$ cat src/rtl/retro_catc_pkg.sv
// Shared types and helpers for the multi-channel catch-up timing controller.
// Includes the increment calculator used to derive channel rate constants.
package retro_catc_pkg;

    // NES master clock (21.477 MHz) expressed against a 200 MHz core clock.
    localparam int unsigned NES_INC_200M = 461220904;

    typedef enum logic [1:0] {
        NORMAL,
        DELAY,
        CATCHUP
    } catc_mode_t;

    // Phase step that makes a channel tick ref_hz times per second from core_hz.
    function automatic longint unsigned inc_for(input longint unsigned core_hz,
                                                input longint unsigned ref_hz,
                                                input int unsigned acc_width);
        return (ref_hz << acc_width) / core_hz;
    endfunction

endpackage

$ cat src/rtl/retro_catc_channel.sv
// One tick channel: fractional phase accumulator, free-running catch-up divider,
// saturating debt counter and a registered tick output.
module retro_catc_channel
    import retro_catc_pkg::*;
#(
    parameter int ACC_WIDTH  = 32,
    parameter int DEBT_WIDTH = 16,
    parameter int DIV_WIDTH  = 8
) (
    input  logic                  clk,
    input  logic                  reset,
    input  logic                  clk_en,
    input  logic [ACC_WIDTH-1:0]  increment,
    input  logic [DIV_WIDTH-1:0]  catchup_div,
    input  logic                  delay,
    input  logic                  clear_overflow,
    output logic                  tick,
    output logic [DEBT_WIDTH-1:0] debt,
    output logic                  overflow
);

    localparam logic [DIV_WIDTH-1:0]  DIV_ONE  = 1;
    localparam logic [DEBT_WIDTH-1:0] DEBT_ONE = 1;

    logic [ACC_WIDTH-1:0] acc;
    logic [ACC_WIDTH:0]   sum;
    logic                 nom_tick;
    logic [DIV_WIDTH-1:0] fast_cnt;
    logic [DIV_WIDTH-1:0] fast_last;
    logic                 fast_tick;
    logic                 debt_full;
    catc_mode_t           mode;

    always_comb begin
        sum       = {1'b0, acc} + {1'b0, increment};
        nom_tick  = sum[ACC_WIDTH];
        // A divider of 0 behaves like 1: every cycle is a catch-up slot.
        fast_last = (catchup_div == '0) ? '0 : catchup_div - DIV_ONE;
        fast_tick = (fast_cnt == fast_last);
        debt_full = &debt;
        if (delay) begin
            mode = DELAY;
        end else if (debt != '0) begin
            mode = CATCHUP;
        end else begin
            mode = NORMAL;
        end
    end

    always_ff @(posedge clk or posedge reset) begin
        if (reset) begin
            acc      <= '0;
            fast_cnt <= '0;
            debt     <= '0;
            tick     <= 1'b0;
            overflow <= 1'b0;
        end else if (!clk_en) begin
            tick <= 1'b0;
        end else begin
            acc      <= sum[ACC_WIDTH-1:0];
            fast_cnt <= fast_tick ? '0 : fast_cnt + DIV_ONE;
            tick     <= 1'b0;
            case (mode)
                DELAY: begin
                    if (nom_tick && !debt_full) debt <= debt + DEBT_ONE;
                end
                CATCHUP: begin
                    // A nominal tick absorbs a coincident catch-up slot; only one tick goes out.
                    tick <= nom_tick | fast_tick;
                    if (fast_tick && !nom_tick) debt <= debt - DEBT_ONE;
                end
                default: begin
                    tick <= nom_tick;
                end
            endcase
            if (clear_overflow) begin
                overflow <= 1'b0;
            end else if (mode == DELAY && nom_tick && debt_full) begin
                overflow <= 1'b1;
            end
        end
    end

endmodule

$ cat src/rtl/retro_catc_multi.sv
// Multi-channel timing controller: replicates the tick channel and slices the
// flattened per-channel buses.
module retro_catc_multi
    import retro_catc_pkg::*;
#(
    parameter int CHANNELS   = 2,
    parameter int ACC_WIDTH  = 32,
    parameter int DEBT_WIDTH = 16,
    parameter int DIV_WIDTH  = 8
) (
    input  logic                           clk,
    input  logic                           reset,
    input  logic                           clk_en,
    input  logic [CHANNELS*ACC_WIDTH-1:0]  increment,
    input  logic [CHANNELS*DIV_WIDTH-1:0]  catchup_div,
    input  logic [CHANNELS-1:0]            delay,
    input  logic                           clear_overflow,
    output logic [CHANNELS-1:0]            tick,
    output logic [CHANNELS*DEBT_WIDTH-1:0] debt,
    output logic [CHANNELS-1:0]            behind,
    output logic [CHANNELS-1:0]            overflow
);

    for (genvar c = 0; c < CHANNELS; c++) begin : g_ch
        retro_catc_channel #(
            .ACC_WIDTH (ACC_WIDTH),
            .DEBT_WIDTH(DEBT_WIDTH),
            .DIV_WIDTH (DIV_WIDTH)
        ) u_channel (
            .clk           (clk),
            .reset         (reset),
            .clk_en        (clk_en),
            .increment     (increment[c*ACC_WIDTH +: ACC_WIDTH]),
            .catchup_div   (catchup_div[c*DIV_WIDTH +: DIV_WIDTH]),
            .delay         (delay[c]),
            .clear_overflow(clear_overflow),
            .tick          (tick[c]),
            .debt          (debt[c*DEBT_WIDTH +: DEBT_WIDTH]),
            .overflow      (overflow[c])
        );

        assign behind[c] = |debt[c*DEBT_WIDTH +: DEBT_WIDTH];
    end

endmodule

$ cat config.mk
export PLATFORM = asap7
export DESIGN_NAME = retro_catc_multi
export DESIGN_NICKNAME = d
export VERILOG_FILES = /design/src/rtl/retro_catc_pkg.sv /design/src/rtl/retro_catc_channel.sv /design/src/rtl/retro_catc_multi.sv
export SDC_FILE = /design/constraint.sdc
export NUM_CORES = 1
export LEC_CHECK = 0
export BUFFER_PORTS_ARGS = -buffer_cell BUFx2_ASAP7_75t_R
export CAP_MARGIN = 20
export CORE_MARGIN = 0.75
export CORE_UTILIZATION = 30
export CORNER = TC
export CTS_CLUSTER_DIAMETER = 8
export DETAILED_ROUTE_END_ITERATION = 7
export GPL_TIMING_DRIVEN = 1
export SKIP_CTS_REPAIR_TIMING = 1
export SYNTH_ARGS = -nofsm -noshare
export SYNTH_HDL_FRONTEND = slang
export SYNTH_SLANG_ARGS = --single-unit
$ cat constraint.sdc
# times in ps, capacitances in fF
create_clock -name clk -period 635 [get_ports clk]
set_input_delay 31.75 -clock clk [delete_from_list [all_inputs] [get_ports clk]]
set_output_delay 31.75 -clock clk [all_outputs]
set_load 5 [all_outputs]
==> results of run 1 <==
==> worst min-delay path: cells and delay by family <==
kind / cells / cell delay, ps
buffers and inverters: 4 / 96
==> registers in the layout, indices dropped and copies added (netlist names) <==
signal / flops
g_ch.u_channel.debt: 32
g_ch.u_channel.fast_cnt: 16
g_ch.u_channel.tick: 2
g_ch.u_channel.overflow: 2
g_ch.u_channel.acc: 64
==> routing by layer <==
metal / share of wire / vias to the layer above / global-route usage
M6: 0 / 0 / 0
M4: 0.079 / 84 / 0.02471
M5: 0.026 / 0 / 0.02082
M2: 0.42 / 6776 / 0.1531
M7: 0 / - / 0
M1: - / 4709 / -
M3: 0.48 / 510 / 0.1311
==> per-stage QoR <==
stage	setup WS, ps	power (uW)	cell area (um^2)	util
2_1_floorplan	148.6	1603	170.4	-
3_3_place_gp	108.6	1724	181.1	0.3327
3_5_place_dp	104.8	1733	181.1	0.3327
4_1_cts	102.0	2067	188.1	0.3456
5_1_grt	82.77	2141	189.0	0.3472
6_report	105.0	2056	189.0	0.3472
==> worst paths after layout <==
path                                            startpoint                            end  cells after the start
max in group asynchronous                            reset     g_ch[1].u_channel.debt[14]                      5
worst max-delay path              g_ch[0].u_channel.acc[0]      g_ch[0].u_channel.debt[6]                     13
worst min-delay path                                 reset  g_ch[1].u_channel.fast_cnt[7]                      4
worst max register to register    g_ch[0].u_channel.acc[0]      g_ch[0].u_channel.debt[6]                     13
worst min register to register  g_ch[0].u_channel.overflow     g_ch[0].u_channel.overflow                      1
min in group clk                             increment[14]      g_ch[0].u_channel.acc[14]                      4
==> cell families (layout without fill, tap and decap cells) <==
kind of cell | after synthesis | after routing | synth area share
AND/OR/NAND/NOR | 455 | 455 | 0.2534
XOR/XNOR | 203 | 203 | 0.1989
buffers and inverters | 224 | 349 | 0.06983
AO/OA/AOI/OAI | 254 | 254 | 0.1781
adder cells (fa/ha/maj) | 41 | 41 | 0.03359
flip-flops | 116 | 116 | 0.2659
other | 1 | 116 | 0.0002645
==> power groups by stage <==
stage	registers, uW	logic [uW]	clock network (uW)
after floorplan	509	1090	0
after global placement	555	1170	0
after detailed placement	557	1180	0
after CTS	553	1180	335
after global routing	566	1230	344
final	553	1180	327
==> area by class of cell <==
cell class	count	area [um^2]	area share
Multi-Input combinational cell	953	109.8	0.5811
Inverter	179	7.859	0.04159
Timing Repair Buffer	138	10.22	0.05409
Clock inverter	10	0.8456	0.004475
Tie cell	116	5.074	0.02685
Sequential cell	116	43.97	0.2327
Clock buffer	22	6.167	0.03264
Tap cell	172	5.016	0.02654
==> cell usage after synthesis (3+ instances only) <==
library cell,instances,area share
OR4x1_ASAP7_75t_R,21,0.013
OA211x2_ASAP7_75t_R,38,0.027
NOR2x1_ASAP7_75t_R,29,0.015
AO22x1_ASAP7_75t_R,13,0.010
NAND3x1_ASAP7_75t_R,3,0.0029
NOR3x1_ASAP7_75t_R,5,0.0048
OR4x2_ASAP7_75t_R,3,0.0021
AND4x1_ASAP7_75t_R,43,0.027
OR3x1_ASAP7_75t_R,43,0.023
BUFx6f_ASAP7_75t_R,5,0.0044
AO32x1_ASAP7_75t_R,10,0.0071
AOI21x1_ASAP7_75t_R,14,0.0099
OAI21x1_ASAP7_75t_R,14,0.0099
MAJx2_ASAP7_75t_R,37,0.029
AND3x1_ASAP7_75t_R,67,0.035
AO21x1_ASAP7_75t_R,69,0.037
AOI22x1_ASAP7_75t_R,8,0.0071
AND2x2_ASAP7_75t_R,112,0.059
NAND2x1_ASAP7_75t_R,77,0.041
AO211x2_ASAP7_75t_R,4,0.0056
OAI22x1_ASAP7_75t_R,3,0.0026
AO221x1_ASAP7_75t_R,15,0.013
XNOR2x2_ASAP7_75t_R,167,0.16
AOI211x1_ASAP7_75t_R,6,0.0063
OA21x2_ASAP7_75t_R,46,0.028
AO22x2_ASAP7_75t_R,4,0.0035
DFFASRHQNx1_ASAP7_75t_R,116,0.27
XOR2x2_ASAP7_75t_R,13,0.013
XNOR2x1_ASAP7_75t_R,23,0.024
INVx1_ASAP7_75t_R,179,0.047
OR2x2_ASAP7_75t_R,34,0.018
BUFx2_ASAP7_75t_R,37,0.016
AND5x1_ASAP7_75t_R,7,0.0049
OR5x1_ASAP7_75t_R,8,0.0056
==> qor.txt, run 1 <==
RUN STATUS
---------------------------------------------------------------------------------------
Result of the run ........................................................ complete, no violations

LOGIC SYNTHESIS
---------------------------------------------------------------------------------------
Number of warnings printed during yosys synthesis ........................            1
Asr flop ratio synth .....................................................        1.000
Primary FF master, synth ................................................. DFFASRHQNx1_ASAP7_75t_R
Average size of a mapped cell ............................................  0.1278 um^2
Count of cell types in the netlist .......................................           47
Synthesized netlist cell count ...........................................         1294
#FFs+latches synth .......................................................          116
Sequential fraction of the synthesis area ................................       0.2659
Netlist area before placement ............................................   165.4 um^2

CRITICAL PATH
---------------------------------------------------------------------------------------
Delay-heaviest family, CP ................................................ compound AO/OA/AOI/OAI gates
Minimum setup slack among reg-to-reg paths ...............................       105 ps
Most Frequent Cell on Critical Path ...................................... OA211x2_ASAP7_75t_R
Max stage delay cell, worst path ......................................... DFFASRHQNx1_ASAP7_75t_R
Endpoint required time on the critical path ..............................       694 ps
Highest net fanout along the worst path ..................................           15
Crit-path cells .......................................................... INVx1 -> AND2x2 -> FAx1 -> MAJx2 -> OA211x2 -> OR3x2 -> AOI211x1 -> OR4x2 -> AOI21x1 -> OA211x2 -> NAND3x1 -> AO221x1 -> XNOR2x2
Worst EP arrival .........................................................       589 ps
Longest individual stage delay on the worst path .........................        63 ps
Startpoint kind of the worst setup timing path ...........................    flip-flop
Buffers and inverters on the worst path ..................................            1
Type of element capturing the critical path ..............................    flip-flop
Type of the worst setup path ............................................. flip-flop to flip-flop

STA
---------------------------------------------------------------------------------------
Post-Route Hold Slack ....................................................     9.236 ps
Shortest clock period the worst path allows after layout .................     530.0 ps
Headroom to the max-slew limit ...........................................       0.3019
Setup total negative slack ...............................................         0 ps
Final setup skew .........................................................     6.285 ps
Setup Viol. Count Final ..................................................            0
Max-slew violation total from the final report ...........................            0
Period utilization .......................................................       0.8346
Highest achievable clock rate ............................................    1.887 GHz
Slew at the pin with the worst max-slew slack ............................     223.4 ps
Setup repair after global routing missed its margin ......................           no
Number of hold violations in the final report ............................            0

PWR
---------------------------------------------------------------------------------------
Portion of total power attributed to sequential cells ....................        0.269
Static Leakage ...........................................................    0.1348 uW
Power dissipated by switching net loads ..................................     793.6 uW
Clock network power share ................................................        0.159
Switching part of the total power ........................................       0.3861
Internal Pwr Total .......................................................      1262 uW
Power Dens Cells ......................................................... 10880 nW/um^2
Power share of the combinational group ...................................        0.572
Peak supply drop .........................................................   0.002300 V

ROUTING
---------------------------------------------------------------------------------------
M2 wire length ...........................................................      1402 um
Remaining design rule violation count ....................................            0
Via count ................................................................        12080
M3 WL post-DR ............................................................      1606 um
DR pass1 iterations ......................................................            4
Routed M4 length .........................................................       267 um
Final ANT Viol Nets ......................................................            0
Via-per-instance ratio ...................................................        7.080
Number of violations reported at the end of detailed-routing iteration 0 .          307
Wire length per cell after detailed routing ..............................     1.972 um
Final routed wirelength across all metal layers ..........................      3365 um

FLOORPLANNING
---------------------------------------------------------------------------------------
Count of boundary I/O pins ...............................................          124
Placeable core region ....................................................   544.2 um^2
Starting density of the core .............................................       0.3039
Num rows .................................................................           86
Die area .................................................................   623.9 um^2
Die X ....................................................................     24.98 um
Die Height ...............................................................     24.98 um

GLOBAL ROUTE
---------------------------------------------------------------------------------------
Via count of the first global-routing pass ...............................        11120
GRT Residual Overflow ....................................................            0
Global Route Usage Sum ...................................................      0.06741
Global-route wire length before repair ...................................      5395 um
Maximum number of pins on one net before global-route repair .............           77

FLOW RUN
---------------------------------------------------------------------------------------
Max-cap check violation count ............................................            0

CELLS AND AREA
---------------------------------------------------------------------------------------
Antenna fix cells ........................................................            0
Post-synthesis to final-layout area growth ...............................       14.27%
Top library cells by usage in the layout, fill and taps aside ............ INVx1_ASAP7_75t_R (178), XNOR2x2_ASAP7_75t_R (167), BUFx2_ASAP7_75t_R (136)
Commonest non-fill, non-tap cell in the layout ........................... INVx1_ASAP7_75t_R
Number of inserted filler cells in the final layout ......................         2650
Final cell count without fillers .........................................         1706
Share of layout cells above drive strength 1 .............................       0.4185
Total number of nets in the final design .................................         1609

CLOCK NETWORK
---------------------------------------------------------------------------------------
Inserted Clock Buffers ...................................................           17
CTS Root Cell ............................................................ BUFx8_ASAP7_75t_R
Clock tree from TritonCTS ................................................         done
H-Tree Depth .............................................................            4
Clock Pin Slew Worst Setup and Hold Paths ................................        12 ps
Total number of clock tree sinks .........................................          116
Buffers from clock root to sink, at most .................................            2
Later-pin clock latency in the skew report ...............................        81 ps

MIN PATH
---------------------------------------------------------------------------------------
Worst hold-check path type ............................................... input pin to asynchronous set/reset pin

PLACED DESIGN
---------------------------------------------------------------------------------------
Placed cell count ........................................................         1662
Estimated wirelength of the detail-placed design .........................      2561 um
Routability cong. ........................................................       0.5206
IO buf count .............................................................          123

(Power assumes the default switching activity.)
==> inputs of run 2 (changes only) <==
==> constraint.sdc (replaced) <==
# times in ps, capacitances in fF
create_clock -name clk -period 441 [get_ports clk]
set_input_delay 22.05 -clock clk [delete_from_list [all_inputs] [get_ports clk]]
set_output_delay 22.05 -clock clk [all_outputs]
set_load 5 [all_outputs]
==> run 2 against run 1 <==
Net effect:
- core utilization increased by 1.9 points
- die area unchanged
- clock-buffer cell count is 6 higher
- largest power group unchanged
- clock power is 52% higher
- the run now ends with setup timing unresolved
- wire length up 4.7%
- critical path depth grew 1
- final area increased by 5.5%
- non-clock buffer count up 104
==> qor.txt, run 2 (same netlist as run 1, synthesis figures left out) <==
FLOORPLANNING
---------------------------------------------------------------------------------------
Die Height ...............................................................     24.98 um
Num rows .................................................................           86
Starting density of the core .............................................       0.3039
Placeable core region ....................................................   544.2 um^2
Die area .................................................................   623.9 um^2
Count of boundary I/O pins ...............................................          124
Die X ....................................................................     24.98 um

CELLS AND AREA
---------------------------------------------------------------------------------------
Top library cells by usage in the layout, fill and taps aside ............ INVx1_ASAP7_75t_R (176), XNOR2x2_ASAP7_75t_R (167), BUFx2_ASAP7_75t_R (147)
Flip-flop count of the largest register after layout .....................           64
Largest registers ........................................................ g_ch.u_channel.acc (64), g_ch.u_channel.debt (32), g_ch.u_channel.fast_cnt (16)
Share of layout cells above drive strength 1 .............................       0.4604
Antenna fix cells ........................................................            0
Largest reg by FF count .................................................. g_ch.u_channel.acc
Number of inserted filler cells in the final layout ......................         2599
Commonest non-fill, non-tap cell in the layout ........................... INVx1_ASAP7_75t_R
Cell area after layout ...................................................   199.4 um^2
Final core area utilization ..............................................       0.3664
Total number of nets in the final design .................................         1715
Post-synthesis to final-layout area growth ...............................       20.58%

MIN PATH
---------------------------------------------------------------------------------------
Worst hold-check path type ............................................... input pin to flip-flop
Startpoint of the lowest-slack hold path ................................. clear_overflow

PWR
---------------------------------------------------------------------------------------
Power Dens Cells ......................................................... 15960 nW/um^2
Overall power consumption ................................................      3183 uW
Peak supply drop .........................................................   0.003602 V
Static Leakage ...........................................................    0.1483 uW

CRITICAL PATH
---------------------------------------------------------------------------------------
Type of element capturing the critical path ..............................    flip-flop
Crit-path cells .......................................................... INVx1 -> AND2x2 -> FAx1 -> MAJx2 -> OA211x2 -> OR3x2 -> AOI211x1 -> OR4x2 -> AOI21x1 -> OA211x2 -> BUFx6f -> AND4x1 -> OA21x2 -> XNOR2x2
Longest individual stage delay on the worst path .........................        59 ps
Worst EP arrival .........................................................       531 ps
Type of the worst setup path ............................................. flip-flop to flip-flop
Startpoint kind of the worst setup timing path ...........................    flip-flop
Startpoint of the worst setup timing path ................................ g_ch[0].u_channel.acc[0]
Most Frequent Cell on Critical Path ...................................... OA211x2_ASAP7_75t_R
Delay-heaviest family, CP ................................................ compound AO/OA/AOI/OAI gates
Max stage delay cell, worst path ......................................... DFFASRHQNx1_ASAP7_75t_R
Endpoint required time on the critical path ..............................       512 ps
Reg-to-reg critical path startpoint ...................................... g_ch[0].u_channel.acc[0]
Buffers and inverters on the worst path ..................................            2
Highest net fanout along the worst path ..................................            6

STA
---------------------------------------------------------------------------------------
Headroom to the max-slew limit ...........................................       0.3605
Post-route worst setup slack .............................................    -18.85 ps
Highest achievable clock rate ............................................    2.175 GHz
Number of hold violations in the final report ............................            0
Setup Viol. Count Final ..................................................           36
Final setup skew .........................................................     6.911 ps
Max-slew violation total from the final report ...........................            0
Setup repair after global routing missed its margin ......................          yes
Slew at the pin with the worst max-slew slack ............................     204.6 ps
Setup total negative slack ...............................................    -381.3 ps
Shortest clock period the worst path allows after layout .................     459.8 ps
Period utilization .......................................................        1.043

GLOBAL ROUTE
---------------------------------------------------------------------------------------
Global-route wire length before repair ...................................      5579 um
Global Route Usage Sum ...................................................      0.06976
Via count of the first global-routing pass ...............................        11590
Maximum number of pins on one net before global-route repair .............           76
GRT Residual Overflow ....................................................            0

CLOCK NETWORK
---------------------------------------------------------------------------------------
CTS Root Cell ............................................................ BUFx8_ASAP7_75t_R
H-Tree Depth .............................................................            4
Clock Pin Slew Worst Setup and Hold Paths ................................        12 ps
Total number of clock tree sinks .........................................          116
Inserted Clock Buffers ...................................................           17
Buffers from clock root to sink, at most .................................            2
Clock tree from TritonCTS ................................................         done
Later-pin clock latency in the skew report ...............................        82 ps

ROUTING
---------------------------------------------------------------------------------------
Wire length per cell after detailed routing ..............................     1.944 um
Top layer in use .........................................................           M5
DR pass1 iterations ......................................................            4
Via-per-instance ratio ...................................................        6.880
M2 wire length ...........................................................      1466 um
Number of violations reported at the end of detailed-routing iteration 0 .          204
Final routed wirelength across all metal layers ..........................      3522 um
M3 WL post-DR ............................................................      1721 um
Final ANT Viol Nets ......................................................            0
Routed M4 length .........................................................       254 um
Remaining design rule violation count ....................................            0
Via count ................................................................        12470

PLACED DESIGN
---------------------------------------------------------------------------------------
Pre-CTS setup slack ......................................................    -25.71 ps
Placed instance area .....................................................   188.6 um^2
Estimated wirelength of the detail-placed design .........................      2713 um
Routability cong. ........................................................       0.5530
IO buf count .............................................................          123

RUN STATUS
---------------------------------------------------------------------------------------
Result of the run ........................................................ finished, violations left
Violated checks .......................................................... setup timing

FLOW RUN
---------------------------------------------------------------------------------------
Max-cap check violation count ............................................            0

-- run 2: cell count changes in the layout (fill, tap and decap cells not counted), sizes merged --
cell / delta
BUF: +110
INV: -6
NAND3: +1
AO21: +1
-- run 2: worst reg2reg max path: stages (launching register included) --
cell and delay [ps]:
DFFASRHQNx1_ASAP7_75t_R 59, INVx1_ASAP7_75t_R 10, AND2x2_ASAP7_75t_R 23, FAx1_ASAP7_75t_R 26, MAJx2_ASAP7_75t_R 33, OA211x2_ASAP7_75t_R 27, OR3x2_ASAP7_75t_R 19, AOI211x1_ASAP7_75t_R 25
OR4x2_ASAP7_75t_R 54, AOI21x1_ASAP7_75t_R 16, OA211x2_ASAP7_75t_R 43, BUFx6f_ASAP7_75t_R 29, AND4x1_ASAP7_75t_R 29, OA21x2_ASAP7_75t_R 23, XNOR2x2_ASAP7_75t_R 34
-- run 2: area by class of cell --
class | instances | area (um^2) | share of cell area
well taps | 172 | 5.016 | 0.02515
inverters | 179 | 7.888 | 0.03956
repair buffers | 242 | 19.48 | 0.09769
multi-input cells | 955 | 110.5 | 0.5543
clock buffers | 28 | 7.100 | 0.03561
flip-flops and latches | 116 | 43.97 | 0.2205
clock inverters | 4 | 0.3353 | 0.001682
tie cells | 116 | 5.074 | 0.02545
-- run 2: per-layer routing --
metal  global-route usage  vias to the layer above
M4                0.02760                       90
M5                0.01840                        0
M6                      0                        0
M3                 0.1383                      467
M1                      -                     4922
M7                      0                        -
M2                 0.1562                     6988
-- run 2: final timing paths --
kind	cells after the start	end	slack, ps
setup / recovery	14	g_ch[0].u_channel.debt[1]	-19
hold / removal	5	g_ch[1].u_channel.overflow	4
setup reg to reg	14	g_ch[0].u_channel.debt[1]	-19
hold reg to reg	1	g_ch[1].u_channel.overflow	64
max in group asynchronous	6	g_ch[1].u_channel.acc[27]	282
min in group asynchronous	5	g_ch[0].u_channel.acc[4]	16
-- run 2: power by group --
group / internal, uW / total [uW] / switching, uW
registers: 549 / 719 / 170
clock network: 338 / 498 / 160
logic: 1110 / 1970 / 852
-- run 2: per-stage QoR --
step | std cells | hold WS, ps
floorplan | 1409 | 18.46
global placement | 1745 | 43.21
detailed placement | 1745 | 43.52
CTS | 1777 | -49.00
global route | 1812 | 0.2680
finish | 1812 | 4.081
==> inputs of run 3 (changes only) <==
--- a/config.mk
+++ b/config.mk
@@ -7,7 +7,7 @@
 export LEC_CHECK = 0
 export BUFFER_PORTS_ARGS = -buffer_cell BUFx2_ASAP7_75t_R
 export CAP_MARGIN = 20
-export CORE_MARGIN = 0.75
+export CORE_MARGIN = 1.2
 export CORE_UTILIZATION = 30
 export CORNER = TC
 export CTS_CLUSTER_DIAMETER = 8
==> run 3 against run 2 <==
Net effect:
- the flow still finishes with violations (setup timing)
- non-clock buffer count unchanged
- global-route usage down 0.50 points
- clock-buffer cell count down 3
- register-to-register slack worse by 5 ps
- sequential power about the same
- die area up 7.3%
- total power down 0.94%
- first-iteration DRC count up 0.49%
- clock skew up 2.9 ps
==> qor.txt, run 3 (same netlist as run 1, synthesis figures left out) <==
RUN STATUS
---------------------------------------------------------------------------------------
Result of the run ........................................................ finished, violations left
Violated checks .......................................................... setup timing

GLOBAL ROUTE
---------------------------------------------------------------------------------------
Global Route Usage Sum ...................................................      0.06474
Global-route wire length before repair ...................................      5662 um
Via count of the first global-routing pass ...............................        11450
Maximum number of pins on one net before global-route repair .............           77
GRT Residual Overflow ....................................................            0

CRITICAL PATH
---------------------------------------------------------------------------------------
Highest net fanout along the worst path ..................................            6
Worst EP arrival .........................................................       535 ps
Startpoint kind of the worst setup timing path ...........................    flip-flop
Minimum setup slack among reg-to-reg paths ...............................       -24 ps
Type of element capturing the critical path ..............................    flip-flop
Endpoint required time on the critical path ..............................       511 ps
Type of the worst setup path ............................................. flip-flop to flip-flop

PWR
---------------------------------------------------------------------------------------
Peak supply drop .........................................................   0.003676 V
Power Dens Cells ......................................................... 15870 nW/um^2
Static Leakage ...........................................................    0.1475 uW

STA
---------------------------------------------------------------------------------------
Setup total negative slack ...............................................    -526.5 ps
Final setup skew .........................................................     9.786 ps
Number of hold violations in the final report ............................            0
Headroom to the max-slew limit ...........................................       0.3788
Setup Viol. Count Final ..................................................           36
Slew at the pin with the worst max-slew slack ............................     198.8 ps
Post-route worst setup slack .............................................    -23.75 ps
Setup repair after global routing missed its margin ......................          yes
Shortest clock period the worst path allows after layout .................     464.7 ps
Max-slew violation total from the final report ...........................            0
Period utilization .......................................................        1.054
Highest achievable clock rate ............................................    2.152 GHz

FLOORPLANNING
---------------------------------------------------------------------------------------
Placeable core region ....................................................   544.2 um^2
Starting density of the core .............................................       0.3039
Die Height ...............................................................     25.88 um
Num rows .................................................................           86
Die area .................................................................   669.7 um^2
Count of boundary I/O pins ...............................................          124
Die X ....................................................................     25.88 um

ROUTING
---------------------------------------------------------------------------------------
Wire length per cell after detailed routing ..............................     1.955 um
Final routed wirelength across all metal layers ..........................      3538 um
Remaining design rule violation count ....................................            0
DR pass1 iterations ......................................................            4
Final ANT Viol Nets ......................................................            0
Via count ................................................................        12460
Via-per-instance ratio ...................................................        6.885
Number of violations reported at the end of detailed-routing iteration 0 .          205

CELLS AND AREA
---------------------------------------------------------------------------------------
Final core area utilization ..............................................       0.3651
Antenna fix cells ........................................................            0
Largest registers ........................................................ g_ch.u_channel.acc (64), g_ch.u_channel.debt (32), g_ch.u_channel.fast_cnt (16)
Commonest non-fill, non-tap cell in the layout ........................... INVx1_ASAP7_75t_R
Share of layout cells above drive strength 1 .............................       0.4603
Flip-flop count of the largest register after layout .....................           64
Largest reg by FF count .................................................. g_ch.u_channel.acc
Top library cells by usage in the layout, fill and taps aside ............ INVx1_ASAP7_75t_R (176), XNOR2x2_ASAP7_75t_R (167), BUFx2_ASAP7_75t_R (148)
Register Area ............................................................   43.97 um^2
Total number of nets in the final design .................................         1714
Post-synthesis to final-layout area growth ...............................       20.16%
Area of combinational cells with multiple inputs .........................   110.3 um^2
Number of inserted filler cells in the final layout ......................         2619

CLOCK NETWORK
---------------------------------------------------------------------------------------
Later-pin clock latency in the skew report ...............................        84 ps
H-Tree Depth .............................................................            4
Clock Pin Slew Worst Setup and Hold Paths ................................        13 ps
CTS Root Cell ............................................................ BUFx8_ASAP7_75t_R
Inserted Clock Buffers ...................................................           17
Clock tree from TritonCTS ................................................         done
Buffers from clock root to sink, at most .................................            2
Total number of clock tree sinks .........................................          116

FLOW RUN
---------------------------------------------------------------------------------------
Max-cap check violation count ............................................            0

PLACED DESIGN
---------------------------------------------------------------------------------------
Estimated wirelength of the detail-placed design .........................      2730 um
IO buf count .............................................................          123
Routability cong. ........................................................       0.5485

MIN PATH
---------------------------------------------------------------------------------------
Worst hold-check path type ............................................... input pin to flip-flop

## run 3: metrics by stage
stage	hold WS [ps]	power (uW)	instance area [um^2]	instances	worst slack, ps
after global placement	43.44	2633	188.6	1744	-35.29
final	6.125	3153	198.7	1810	-23.75
after CTS	-51.06	3137	195.7	1775	-46.64
after floorplan	18.46	2310	170.6	1409	-36.21
after global routing	1.189	3281	198.7	1810	-39.05
after detailed placement	43.82	2645	188.6	1744	-40.02
## run 3: worst paths after layout
check / startpoint / end / cells after the start
min in group asynchronous: reset / g_ch[1].u_channel.fast_cnt[5] / 5
worst min register to register: g_ch[1].u_channel.overflow / g_ch[1].u_channel.overflow / 1
worst max-delay path: g_ch[0].u_channel.acc[0] / g_ch[0].u_channel.debt[1] / 14
max in group asynchronous: reset / g_ch[1].u_channel.acc[7] / 6
worst max register to register: g_ch[0].u_channel.acc[0] / g_ch[0].u_channel.debt[1] / 14
worst min-delay path: increment[15] / g_ch[0].u_channel.acc[15] / 4
## run 3: final cells by class
type / count / share of cell area
Multi-Input combinational cell: 954 / 0.5549
Clock buffer: 25 / 0.03346
Tie cell: 116 / 0.02554
Timing Repair Buffer: 242 / 0.09759
Tap cell: 172 / 0.02524
Clock inverter: 6 / 0.002275
Inverter: 179 / 0.03970
Sequential cell: 116 / 0.2213
## run 3: power by group
part / internal [uW] / switching (uW) / total [uW]
registers: 549 / 171 / 720
clock network: 320 / 161 / 481
logic: 1110 / 845 / 1950
## run 3: critical path, cell delays in order (launching register included)
cell and delay (ps):
DFFASRHQNx1_ASAP7_75t_R 59, INVx1_ASAP7_75t_R 10, AND2x2_ASAP7_75t_R 22, FAx1_ASAP7_75t_R 27, MAJx2_ASAP7_75t_R 34, OA211x2_ASAP7_75t_R 28
OR3x2_ASAP7_75t_R 19, AOI211x1_ASAP7_75t_R 21, OR4x2_ASAP7_75t_R 57, AOI21x1_ASAP7_75t_R 19, OA211x2_ASAP7_75t_R 42, BUFx6f_ASAP7_75t_R 25
AND4x1_ASAP7_75t_R 29, OA21x2_ASAP7_75t_R 22, XNOR2x2_ASAP7_75t_R 33
## run 3: metal layers
layer  routed length, um  track usage  vias up
M1                     -            -     4919
M2                  1460       0.1472     6954
M3                  1688       0.1236      492
M4                   273      0.02471       96
M5                   115      0.02212        0
M6                     0            0        0
M7                     0            0        -
